**src/rtl/issue_brt_pkg.sv**
```systemverilog
// Shared types, default sizes and the age helper for the issue-stage branch-record table.
// Age is the distance of a branch ID from the oldest in-flight ID, modulo the ID space.
package issue_brt_pkg;

    localparam int BRT_BID_W  = 4;
    localparam int BRT_NCH    = 2;
    localparam int BRT_ADDR_W = 32;

    typedef struct packed {
        logic                  valid;
        logic [BRT_BID_W-1:0]  bid;
        logic                  taken;
        logic [BRT_ADDR_W-1:0] target;
    } brt_entry_t;

    // Callers zero-extend IDs to 32 bits; width selects the modulus 2**width.
    function automatic logic [31:0] bid_age(input logic [31:0] bid,
                                            input logic [31:0] head,
                                            input int          width);
        logic [31:0] mask;
        mask = (32'd1 << width) - 32'd1;
        return (bid - head) & mask;
    endfunction

endpackage

```
**src/rtl/issue_brt_agesel.sv**
```systemverilog
// Combinational oldest-first selector across resolution channels.
// Equal ages resolve to the lowest channel index.
module issue_brt_agesel
    import issue_brt_pkg::*;
#(
    parameter  int BID_W = BRT_BID_W,
    parameter  int NCH   = BRT_NCH,
    localparam int IDX_W = (NCH > 1) ? $clog2(NCH) : 1
) (
    input  logic [NCH-1:0]       req_i,
    input  logic [NCH*BID_W-1:0] bid_i,
    input  logic [BID_W-1:0]     head_bid_i,
    output logic [NCH-1:0]       gnt_o,
    output logic [IDX_W-1:0]     idx_o
);

    logic [31:0] age_s;
    logic [31:0] best_age_s;
    logic        found_s;

    // Strict less-than keeps the earlier channel on an age tie.
    always_comb begin
        gnt_o      = '0;
        idx_o      = '0;
        age_s      = 32'd0;
        best_age_s = 32'd0;
        found_s    = 1'b0;
        for (int c = 0; c < NCH; c++) begin
            age_s = bid_age(32'(bid_i[c*BID_W +: BID_W]), 32'(head_bid_i), BID_W);
            if (req_i[c] && (!found_s || (age_s < best_age_s))) begin
                found_s    = 1'b1;
                best_age_s = age_s;
                idx_o      = IDX_W'(c);
            end else begin
                found_s    = found_s;
            end
        end
        if (found_s) begin
            gnt_o[idx_o] = 1'b1;
        end else begin
            gnt_o = '0;
        end
    end

endmodule

```
**src/rtl/issue_brt_mc.sv**
```systemverilog
// Branch-record table: stores predictions by branch ID, checks NCH resolutions per cycle
// and emits the oldest misprediction as a registered override, squashing younger records.
module issue_brt_mc
    import issue_brt_pkg::*;
#(
    parameter int BID_W  = BRT_BID_W,
    parameter int DEPTH  = 2 ** (BID_W - 1),
    parameter int NCH    = BRT_NCH,
    parameter int ADDR_W = BRT_ADDR_W
) (
    input  logic                  clk,
    input  logic                  resetn,
    input  logic                  i_bp_valid,
    input  logic [BID_W-1:0]      i_bp_bid,
    input  logic                  i_bp_taken,
    input  logic                  i_bp_hit,
    input  logic [ADDR_W-1:0]     i_bp_target,
    input  logic [NCH-1:0]        i_bc_valid,
    input  logic [NCH*BID_W-1:0]  i_bc_bid,
    input  logic [NCH-1:0]        i_bc_taken,
    input  logic [NCH*ADDR_W-1:0] i_bc_target,
    input  logic [BID_W-1:0]      i_head_bid,
    input  logic                  i_flush,
    output logic [NCH-1:0]        o_bc_valid,
    output logic [NCH*BID_W-1:0]  o_bc_bid,
    output logic                  o_bco_valid,
    output logic [BID_W-1:0]      o_bco_bid,
    output logic                  o_bco_taken,
    output logic [ADDR_W-1:0]     o_bco_target,
    output logic                  o_stale
);

    localparam int IW = BID_W - 1;
    localparam int CW = (NCH > 1) ? $clog2(NCH) : 1;

    logic              bp_valid_q;
    logic [BID_W-1:0]  bp_bid_q;
    logic              bp_taken_q;
    logic [ADDR_W-1:0] bp_target_q;

    logic [DEPTH-1:0]  ent_valid_q;
    logic [DEPTH-1:0]  ent_valid_d;
    logic [BID_W-1:0]  ent_bid_q    [DEPTH];
    logic              ent_taken_q  [DEPTH];
    logic [ADDR_W-1:0] ent_target_q [DEPTH];

    logic [BID_W-1:0]  bc_bid_s    [NCH];
    logic [ADDR_W-1:0] bc_target_s [NCH];
    logic [NCH-1:0]    match_s, ovr_s, stale_s, gnt_s;
    logic [CW-1:0]     sel_s;
    logic [IW-1:0]     lk_idx_s;
    logic              lk_valid_s, lk_taken_s;
    logic [BID_W-1:0]  lk_bid_s, row_bid_s;
    logic [ADDR_W-1:0] lk_target_s;
    logic              any_ovr_s, wr_en_s;
    logic [31:0]       sel_age_s;

    for (genvar c = 0; c < NCH; c++) begin : g_unpack
        assign bc_bid_s[c]    = i_bc_bid[c*BID_W +: BID_W];
        assign bc_target_s[c] = i_bc_target[c*ADDR_W +: ADDR_W];
    end

    // Per-channel lookup; a record still in the input register bypasses the array.
    always_comb begin
        match_s     = '0;
        ovr_s       = '0;
        stale_s     = '0;
        lk_idx_s    = '0;
        lk_valid_s  = 1'b0;
        lk_bid_s    = '0;
        lk_taken_s  = 1'b0;
        lk_target_s = '0;
        for (int c = 0; c < NCH; c++) begin
            lk_idx_s = bc_bid_s[c][IW-1:0];
            if (bp_valid_q && (bp_bid_q[IW-1:0] == lk_idx_s)) begin
                lk_valid_s  = 1'b1;
                lk_bid_s    = bp_bid_q;
                lk_taken_s  = bp_taken_q;
                lk_target_s = bp_target_q;
            end else begin
                lk_valid_s  = ent_valid_q[lk_idx_s];
                lk_bid_s    = ent_bid_q[lk_idx_s];
                lk_taken_s  = ent_taken_q[lk_idx_s];
                lk_target_s = ent_target_q[lk_idx_s];
            end
            match_s[c] = i_bc_valid[c] && lk_valid_s && (lk_bid_s == bc_bid_s[c]);
            ovr_s[c]   = match_s[c] && ((i_bc_taken[c] != lk_taken_s) ||
                         (i_bc_taken[c] && (bc_target_s[c] != lk_target_s)));
            stale_s[c] = i_bc_valid[c] && !match_s[c];
        end
    end

    issue_brt_agesel #(
        .BID_W (BID_W),
        .NCH   (NCH)
    ) u_agesel (
        .req_i      (ovr_s),
        .bid_i      (i_bc_bid),
        .head_bid_i (i_head_bid),
        .gnt_o      (gnt_s),
        .idx_o      (sel_s)
    );

    assign any_ovr_s = |gnt_s;
    assign sel_age_s = bid_age(32'(bc_bid_s[sel_s]), 32'(i_head_bid), BID_W);
    assign wr_en_s   = bp_valid_q && !i_flush &&
                       !(any_ovr_s && (bid_age(32'(bp_bid_q), 32'(i_head_bid), BID_W) > sel_age_s));

    // Valid update order: write, consume resolved records, squash younger, then flush.
    always_comb begin
        ent_valid_d = ent_valid_q;
        row_bid_s   = '0;
        if (wr_en_s) begin
            ent_valid_d[bp_bid_q[IW-1:0]] = 1'b1;
        end else begin
            ent_valid_d = ent_valid_d;
        end
        for (int c = 0; c < NCH; c++) begin
            if (match_s[c]) begin
                ent_valid_d[bc_bid_s[c][IW-1:0]] = 1'b0;
            end else begin
                ent_valid_d = ent_valid_d;
            end
        end
        for (int i = 0; i < DEPTH; i++) begin
            row_bid_s = (wr_en_s && (bp_bid_q[IW-1:0] == IW'(i))) ? bp_bid_q : ent_bid_q[i];
            if (any_ovr_s && (bid_age(32'(row_bid_s), 32'(i_head_bid), BID_W) > sel_age_s)) begin
                ent_valid_d[i] = 1'b0;
            end else begin
                ent_valid_d[i] = ent_valid_d[i];
            end
        end
        if (i_flush) begin
            ent_valid_d = '0;
        end else begin
            ent_valid_d = ent_valid_d;
        end
    end

    // Control state and output flags.
    always_ff @(posedge clk) begin
        if (!resetn) begin
            bp_valid_q  <= 1'b0;
            ent_valid_q <= '0;
            o_bc_valid  <= '0;
            o_bco_valid <= 1'b0;
            o_stale     <= 1'b0;
        end else begin
            bp_valid_q  <= i_bp_valid;
            ent_valid_q <= ent_valid_d;
            o_bc_valid  <= i_bc_valid;
            o_bco_valid <= any_ovr_s && !i_flush;
            o_stale     <= o_stale | (|stale_s);
        end
    end

    // Data path registers are deliberately left without reset.
    always_ff @(posedge clk) begin
        bp_bid_q    <= i_bp_bid;
        bp_taken_q  <= i_bp_taken & i_bp_hit;
        bp_target_q <= i_bp_target;
        if (wr_en_s) begin
            ent_bid_q[bp_bid_q[IW-1:0]]    <= bp_bid_q;
            ent_taken_q[bp_bid_q[IW-1:0]]  <= bp_taken_q;
            ent_target_q[bp_bid_q[IW-1:0]] <= bp_target_q;
        end
        o_bc_bid     <= i_bc_bid;
        o_bco_bid    <= bc_bid_s[sel_s];
        o_bco_taken  <= i_bc_taken[sel_s];
        o_bco_target <= bc_target_s[sel_s];
    end

endmodule

```
**config.mk**
```make
export PLATFORM = ihp-sg13g2
export DESIGN_NAME = issue_brt_mc
export DESIGN_NICKNAME = d
export VERILOG_FILES = /design/src/rtl/issue_brt_pkg.sv /design/src/rtl/issue_brt_agesel.sv /design/src/rtl/issue_brt_mc.sv
export SDC_FILE = /design/constraint.sdc
export NUM_CORES = 1
export LEC_CHECK = 0
export ABC_AREA = 1
export BUFFER_PORTS_ARGS = -buffer_cell sg13g2_buf_2
export CELL_PAD_IN_SITES_DETAIL_PLACEMENT = 1
export CELL_PAD_IN_SITES_GLOBAL_PLACEMENT = 2
export CORE_UTILIZATION = 43
export CTS_BUF_LIST = sg13g2_buf_8
export DETAILED_ROUTE_END_ITERATION = 6
export GPL_ROUTABILITY_DRIVEN = 0
export PLACE_DENSITY = 0.95
export SLEW_MARGIN = 30
export SYNTH_ARGS = -nofsm -noshare
export SYNTH_HDL_FRONTEND = slang
export SYNTH_SLANG_ARGS = --single-unit
```
**constraint.sdc**
```tcl
create_clock -name clk -period 7.13 [get_ports clk]
set_clock_uncertainty 0.15 [all_clocks]
set_input_delay 1.0695 -clock clk [delete_from_list [all_inputs] [get_ports clk]]
set_output_delay 1.0695 -clock clk [all_outputs]
set_load 0.02 [all_outputs]
```
==> results.tsv, run 1 <==
stage	metric	value	unit
run_status	status	completed	
die	tap cells	0	
clock_tree	number of hold buffers added after CTS	0	
layout	synthesis-to-layout area growth	12.11	%
critical_path	Crit path arrival time	6.58	ns
power_and_ir_drop	Sw Ratio	23.28	%
detailed_routing	wire length on Metal4	7336	µm
global_routing	Global Route Metal2 Usage	32.39	%
global_routing	vias in the first global route	23940	
timing	setup tns final	0	ns
timing	Fmax achieved	153.6	MHz
layout	commonest non-fill, non-tap cells in the layout	989 x nand2_1, 391 x dfrbpq_1, 391 x tiehi	
critical_path	CP Class	in -> reg	
layout	layout net count	3975	
layout	post-layout util	48.66	%
clock_tree	post-CTS sizing	0	
clock_tree	H-tree depth	3	
die	starting density of the core	43.40	%
clock_tree	clock latency on the worst-skew pair	0.34	ns
placed_design	I/O Buffers	170	
clock_tree	clk sinks	391	
critical_path	worst setup path end	ent_valid_q[6]	
detailed_routing	post-route ant nets	0	
clock_tree	Post-CTS Setup Bufs	0	
die	Chip Width	351.0	µm
global_routing	overall global routing resource usage	14.01	%
power_and_ir_drop	Pleak	2965	nW
global_routing	gr busiest metal	Metal2	
power_and_ir_drop	Clock Power Share	22.8	%
detailed_routing	routed wl Metal3	63640	µm
critical_path	flop-to-flop setup slack	1.60	ns
detailed_routing	# DRC	0	
global_routing	antenna violations before repair	0	
global_routing	first-pass GRT wire length	193700	µm
critical_path	crit path capture type	register	
critical_path	critical path fanouts, max	8	
clock_tree	CTS clock-pin slew for the worst setup and hold paths	0.03	ns
critical_path	CP max-delay cell	nand3_1	
placed_design	post-DP HPWL	108300	µm
detailed_routing	Starting DRT DRC Count	1585	
synth	synth warn	1	
power_and_ir_drop	sw power	1.310	mW
critical_path	Startpoint Class	primary input	
timing	Max transition margin	69.65	%
detailed_routing	wl on Metal2	63360	µm
power_and_ir_drop	Comb pwr share	14.5	%
layout	share of cells above drive strength 1	8.497	%
worst_hold_path	worst hold-check path type	reg -> reg	
critical_path	crit-path max cell delay	0.38	ns
global_routing	grt Metal4 use	0.3313	%
timing	Final period util	91.31	%
power_and_ir_drop	pwr/cell area	116.9	nW/µm²
critical_path	reg2reg start	bp_bid_q[0]	
detailed_routing	DRT Pass-1 Iters	5	
timing	Worst-Margin Slew	0.7611	ns
critical_path	FF-to-FF End	ent_valid_q[6]	
job	max-cap check violation count	0	
synth	Mean Syn Cell Area	13.62	µm²
power_and_ir_drop	cell-internal power	4.315	mW
clock_tree	deepest clock path buffer count	3	
power_and_ir_drop	Peak VDD IR	3.735	mV
global_routing	largest net degree at the start of global routing	9	
timing	max-fanout violation count	0	
die	die area	123200	µm²
timing	minimum clock period	6.510	ns
critical_path	most frequent CP cell	nand3_1	
layout	commonest non-fill, non-tap cell in the layout	nand2_1	
timing	RSZ-0062 raised after global routing	false	
global_routing	GRT overflow	0	
synth	Synth Flop Type	dfrbpq_1	
timing	Final Hold Fails	0	
synth	Post-Syn Area	42940	µm²
synth	Yosys reg bits	391	
layout	Antenna Cells	0	
power_and_ir_drop	Flop pwr share	62.7	%
synth	synth unique cells	36	
global_routing	Metal3 usage	24.01	%
detailed_routing	via/cell ratio	6.104	
synth	Gate Count Post-Synth	3153	
critical_path	CP Launch Point	i_bc_bid[6]	
critical_path	path depth of the worst reg2reg path	34	
die	floorplan row count	83	
detailed_routing	WL/cell	34.91	µm
clock_tree	CTS buffer count	59	
timing	Final Setup Violations	0	
die	DIE HEIGHT	351.0	µm
timing	Max Slew Vio Count	0	
clock_tree	TritonCTS clock tree	done	
die	core area	98940	µm²
synth	register area share after synthesis	44.61	%
critical_path	WP data required	7.20	ns
detailed_routing	drt total wl	134700	µm
die	boundary pin count	171	
clock_tree	Root Driver	buf_8	
detailed_routing	via count	23560	
## power groups by stage
| stage | sequential, mW | clock [mW] | combinational, mW |
|---|---|---|---|
| 2_1_floorplan | 3.48 | 0 | 0.552 |
| 3_3_place_gp | 3.54 | 0 | 0.759 |
| 3_5_place_dp | 3.55 | 0 | 0.794 |
| 4_1_cts | 3.53 | 1.28 | 0.799 |
| 5_1_grt | 3.55 | 1.36 | 0.905 |
| 6_report | 3.53 | 1.28 | 0.816 |
## logic make-up after synthesis
logic type | synth area share (%)
buffers and inverters | 9.580
XOR/XNOR | 2.299
flip-flops | 44.61
other | 0.01690
AND/OR/NAND/NOR | 31.30
multiplexers | 0.1690
AO/OA/AOI/OAI | 12.03
## worst min path at each step
stage / start / end / slack, ns / cells past startpoint
finish: ent_target_q[4][25] / ent_target_q[4][25] / 0.14 / 2
global route: ent_target_q[2][6] / ent_target_q[2][6] / 0.16 / 2
CTS: ent_target_q[2][17] / ent_target_q[2][17] / 0.15 / 2
detailed placement: ent_target_q[2][17] / ent_target_q[2][17] / 0.13 / 2
global placement: ent_target_q[6][30] / ent_target_q[6][30] / 0.13 / 2
floorplan: ent_taken_q[4] / ent_taken_q[4] / 0.12 / 2
## layout make-up
class                           count  area (µm²)
Fill cell                        7395       50800
Inverter                          224        1281
Clock inverter                      3       30.84
Multi-Input combinational cell   2333       19660
Tie cell                          391        2838
Sequential cell                   391       19150
Timing Repair Buffer              453        3640
Clock buffer                       65        1533
## per-stage QoR
stage               power (mW)  area, µm²  worst slack, ns  std cells  hold WS (ns)
global placement         4.302      46580           0.6530       3792        0.1282
global route             5.816      48140           0.2973       3860        0.1555
finish                   5.628      48140           0.6198       3860        0.1424
floorplan                4.032      45770            2.897       3543        0.1179
detailed placement       4.347      46580           0.4630       3792        0.1342
CTS                      5.604      48140           0.8295       3860        0.1454
## per-layer routing
metal,vias to the layer above,share of wire [%]
Metal4,29,5.4
Metal2,11210,47
Metal5,-,0.30
Metal3,887,47
Metal1,11430,-
## flip-flops by register name, summed over array words and instances, names as in the netlist
name	cells
o_bco_bid	4
ent_valid_q	8
ent_taken_q	8
o_stale	1
bp_bid_q	4
o_bco_taken	1
o_bc_valid	2
bp_valid_q	1
o_bc_bid	8
o_bco_target	32
bp_target_q	32
bp_taken_q	1
ent_target_q	256
o_bco_valid	1
ent_bid_q	32
## cell usage after synthesis (5+ instances only)
| cell | instances | share of area, % |
|---|---|---|
| nor4_1 | 6 | 0.15 |
| nand2_1 | 989 | 17 |
| a21oi_2 | 11 | 0.37 |
| a221oi_1 | 5 | 0.17 |
| nand4_1 | 7 | 0.18 |
| nand3b_1 | 5 | 0.15 |
| inv_1 | 210 | 2.7 |
| a21oi_1 | 108 | 2.3 |
| nor3_1 | 45 | 0.95 |
| nor2b_1 | 103 | 2.2 |
| nand2_2 | 25 | 0.63 |
| buf_8 | 54 | 3.0 |
| nand3_1 | 213 | 4.5 |
| a22oi_1 | 59 | 1.5 |
| buf_2 | 24 | 0.51 |
| nor2_1 | 252 | 4.3 |
| o21ai_1 | 365 | 7.7 |
| buf_4 | 43 | 1.5 |
| nand2b_1 | 42 | 0.89 |
| xnor2_1 | 57 | 1.9 |
| xor2_1 | 11 | 0.37 |
| inv_2 | 8 | 0.14 |
| buf_1 | 80 | 1.4 |
| dfrbpq_1 | 391 | 45 |
| nor2_2 | 14 | 0.35 |
## critical path: cells and delay by family
family                    cells  cell delay [ns]
and+or+nand+nor              24             3.05
buffers and inverters         8             1.63
AOI/OAI and AO/OA             4             0.47
xor gates and xnor gates      2             0.35
No activity file was read; power rests on OpenSTA's default activity.
==> inputs of run 2 (changes only) <==
--- a/config.mk
+++ b/config.mk
@@ -7,9 +7,7 @@
 export LEC_CHECK = 0
 export ABC_AREA = 1
 export BUFFER_PORTS_ARGS = -buffer_cell sg13g2_buf_2
-export CELL_PAD_IN_SITES_DETAIL_PLACEMENT = 1
-export CELL_PAD_IN_SITES_GLOBAL_PLACEMENT = 2
-export CORE_UTILIZATION = 43
+export CORE_UTILIZATION = 64
 export CTS_BUF_LIST = sg13g2_buf_8
 export DETAILED_ROUTE_END_ITERATION = 6
 export GPL_ROUTABILITY_DRIVEN = 0
@@ -17,4 +15,6 @@
 export SLEW_MARGIN = 30
 export SYNTH_ARGS = -nofsm -noshare
 export SYNTH_HDL_FRONTEND = slang
+export SYNTH_HIERARCHICAL = 1
 export SYNTH_SLANG_ARGS = --single-unit
+export TNS_END_PERCENT = 10
==> run 2 against run 1 <==
Clock power decreased by 4%. Count of clock-buffer cells in the layout unchanged. Global-route usage increased by 2.1 points. Die area decreased by 36%. Largest power group unchanged. Via count decreased by 3.1%. Total power decreased by 2.4%. Worst hold slack improved by 0.0052 ns.
==> results.tsv, run 2 <==
stage	metric	value	unit	change
layout	share of cells above drive strength 1	9.928	%	+1.4 points
job	max-cap check violation count	0		unchanged
clock_tree	Post-CTS Setup Bufs	0		unchanged
detailed_routing	post-route ant nets	0		unchanged
layout	synthesis-to-layout area growth	15.91	%	
global_routing	first-pass GRT wire length	152800	µm	-21%
detailed_routing	DRT Pass-1 Iters	5		unchanged
layout	fill cell count	2362		-68%
critical_path	CP Class	in -> reg		
critical_path	Buf/Inv on CP	7		-1
timing	Final period util	93.15	%	+1.8 points
synth	Yosys reg bits	391		unchanged
timing	max-fanout violation count	0		unchanged
power_and_ir_drop	pwr/cell area	121.6	nW/µm²	+4.1%
timing	RSZ-0062 raised after global routing	false		
synth	Synth area leader	dfrbpq_1		
synth	Synth top cells by count	531 x nand2_1, 391 x dfrbpq_1, 370 x o21ai_1		
global_routing	GRT overflow	0		unchanged
clock_tree	deepest clock path buffer count	3		unchanged
power_and_ir_drop	Comb pwr share	13.0	%	-1.5 points
placed_design	post-place setup slack	0.4245	ns	-0.03851 ns
clock_tree	Root Driver	buf_8		
timing	Worst-Margin Slew	0.7361	ns	-0.02503 ns
die	Chip Width	281.7	µm	-20%
critical_path	Crit path arrival time	6.68	ns	+0.10 ns
layout	Antenna Cells	0		unchanged
critical_path	CP max-delay cell	nand4_1		
layout	layout net count	3440		-13%
critical_path	Top delay family on crit path	simple AND/OR/NAND/NOR gates		
synth	Post-Syn Area	38970	µm²	-9.3%
die	DIE HEIGHT	281.7	µm	-20%
layout	Final Instance Area	45160	µm²	-6.2%
synth	synth unique cells	35		-2.8%
timing	Max transition margin	70.64	%	+1.0 points
power_and_ir_drop	Sw Ratio	21.78	%	-1.5 points
global_routing	gr busiest metal	Metal2		
detailed_routing	drt total wl	101200	µm	-25%
synth	post-synth top area share	49.17	%	+4.6 points
clock_tree	clk sinks	391		unchanged
detailed_routing	WL/cell	30.45	µm	-13%
timing	Final Hold Fails	0		unchanged
worst_hold_path	worst hold-check path type	reg -> reg		
synth	Gate Count Post-Synth	2611		-17%
die	boundary pin count	171		unchanged
power_and_ir_drop	sw power	1.197	mW	-8.6%
layout	max reg flops	256		unchanged
global_routing	largest net degree at the start of global routing	9		unchanged
die	tap cells	0		unchanged
run_status	status	completed		
global_routing	Metal3 usage	24.37	%	+0.36 points
synth	synth warn	4		+3
timing	setup tns final	0	ns	unchanged
layout	post-route insts no fill	3324		-14%
timing	Final Setup Violations	0		unchanged
global_routing	vias in the first global route	21090		-12%
critical_path	WP data required	7.16	ns	-0.04 ns
timing	Max Slew Vio Count	0		unchanged
timing	Fmax achieved	150.6	MHz	-2.0%
synth	Synth area leaders	dfrbpq_1 49%, nand2_1 9.9%, o21ai_1 8.6%, a22oi_1 5.9%, nand3_1 5.5%		
power_and_ir_drop	cell-internal power	4.296	mW	-0.44%
clock_tree	TritonCTS clock tree	done		
timing	minimum clock period	6.642	ns	+0.1318 ns
power_and_ir_drop	Flop pwr share	64.7	%	+2.0 points
layout	commonest non-fill, non-tap cells in the layout	531 x nand2_1, 391 x dfrbpq_1, 391 x tiehi		
clock_tree	H-tree depth	3		unchanged
synth	most common cell in the netlist	nand2_1		
die	die area	79380	µm²	-36%
synth	register area share after synthesis	49.17	%	+4.6 points
die	starting density of the core	65.41	%	+22 points
placed_design	post-DP HPWL	78040	µm	-28%
placed_design	DP Area	43630	µm²	-6.3%
detailed_routing	# DRC	0		unchanged
die	core area	59570	µm²	-40%
power_and_ir_drop	Clock Power Share	22.4	%	-0.4 points
timing	hold_ws	0.1477	ns	+0.005246 ns
layout	post-layout util	75.82	%	+27 points
layout	commonest non-fill, non-tap cell in the layout	nand2_1		
detailed_routing	via count	22830		-3.1%
critical_path	most frequent CP cell	nand2_1		
die	floorplan row count	64		-23%
global_routing	Global Route Metal2 Usage	39.22	%	+6.8 points
clock_tree	clock latency on the worst-skew pair	0.31	ns	-0.03 ns
power_and_ir_drop	Pleak	1208	nW	-59%
power_and_ir_drop	Peak VDD IR	3.359	mV	-10%
clock_tree	number of hold buffers added after CTS	0		unchanged
timing	PnR worst setup slack	0.4881	ns	-0.1318 ns
critical_path	critical path fanouts, max	8		unchanged
placed_design	Placed Instances	3258		-14%
global_routing	antenna violations before repair	0		unchanged
clock_tree	CTS buffer count	58		-1.7%
critical_path	crit path capture type	register		
clock_tree	CTS clock-pin slew for the worst setup and hold paths	0.04	ns	about the same
detailed_routing	via/cell ratio	6.867		+13%
global_routing	grt Metal4 use	2.600	%	+2.3 points
detailed_routing	Starting DRT DRC Count	2635		+66%
synth	Mean Syn Cell Area	14.92	µm²	+9.6%
clock_tree	post-CTS sizing	0		unchanged
synth	Synth Flop Type	dfrbpq_1		
critical_path	Startpoint Class	primary input		
placed_design	I/O Buffers	170		unchanged
critical_path	crit-path max cell delay	0.45	ns	+0.07 ns
global_routing	overall global routing resource usage	16.14	%	+2.1 points
power_and_ir_drop	Design Power	5.494	mW	-2.4%
run 2: cells by family (layout without fill, tap and decap cells):
kind of cell | Yosys count | after routing | synth area share [%]
DFF | 391 | 391 | 49.17
AOI/OAI and AO/OA | 709 | 709 | 17.95
and+or+nand+nor | 1049 | 1049 | 22.11
buffers and inverters | 368 | 691 | 7.088
other | 1 | 391 | 0.01863
xor gates and xnor gates | 71 | 71 | 2.645
muxes | 22 | 22 | 1.025
run 2: worst reg2reg max path: cells and delay by family, from the launching register on:
| kind | cells | stage delay (ns) |
|---|---|---|
| AND/OR/NAND/NOR | 26 | 2.63 |
| AO/OA/AOI/OAI | 8 | 1.26 |
| buffers and inverters | 6 | 0.96 |
| XOR/XNOR | 2 | 0.29 |
| flip-flops | 1 | 0.28 |
run 2: cell type report:
class | count | area [µm²] | area share, %
Sequential cell | 391 | 19150 | 42.41
Multi-Input combinational cell | 1851 | 17040 | 37.74
Timing Repair Buffer | 456 | 3647 | 8.075
Tie cell | 391 | 2838 | 6.283
Clock buffer | 65 | 1533 | 3.395
Inverter | 169 | 943.5 | 2.089
Clock inverter | 1 | 5.443 | 0.01205
run 2: path summary, 6_finish.rpt:
path,start,end,slack (ns),cells after the start
worst min register to register,ent_bid_q[4][1],ent_bid_q[4][1],0.15,2
worst max-delay path,i_bc_bid[2],ent_valid_q[3],0.49,45
worst max register to register,bp_bid_q[0],ent_valid_q[3],1.44,42
worst min-delay path,ent_bid_q[4][1],ent_bid_q[4][1],0.15,2
run 2: metal layers:
metal,vias up,wire length [µm]
Metal2,10290,43960
Metal5,-,977
Metal4,104,13790
Metal1,10300,-
Metal3,2133,42500
run 2: power groups by stage:
stage | Combinational (mW) | Sequential (mW) | Clock (mW)
global placement | 0.628 | 3.55 | 0
CTS | 0.685 | 3.54 | 1.22
floorplan | 0.468 | 3.50 | 0
global route | 0.779 | 3.57 | 1.29
finish | 0.713 | 3.55 | 1.23
detailed placement | 0.672 | 3.57 | 0
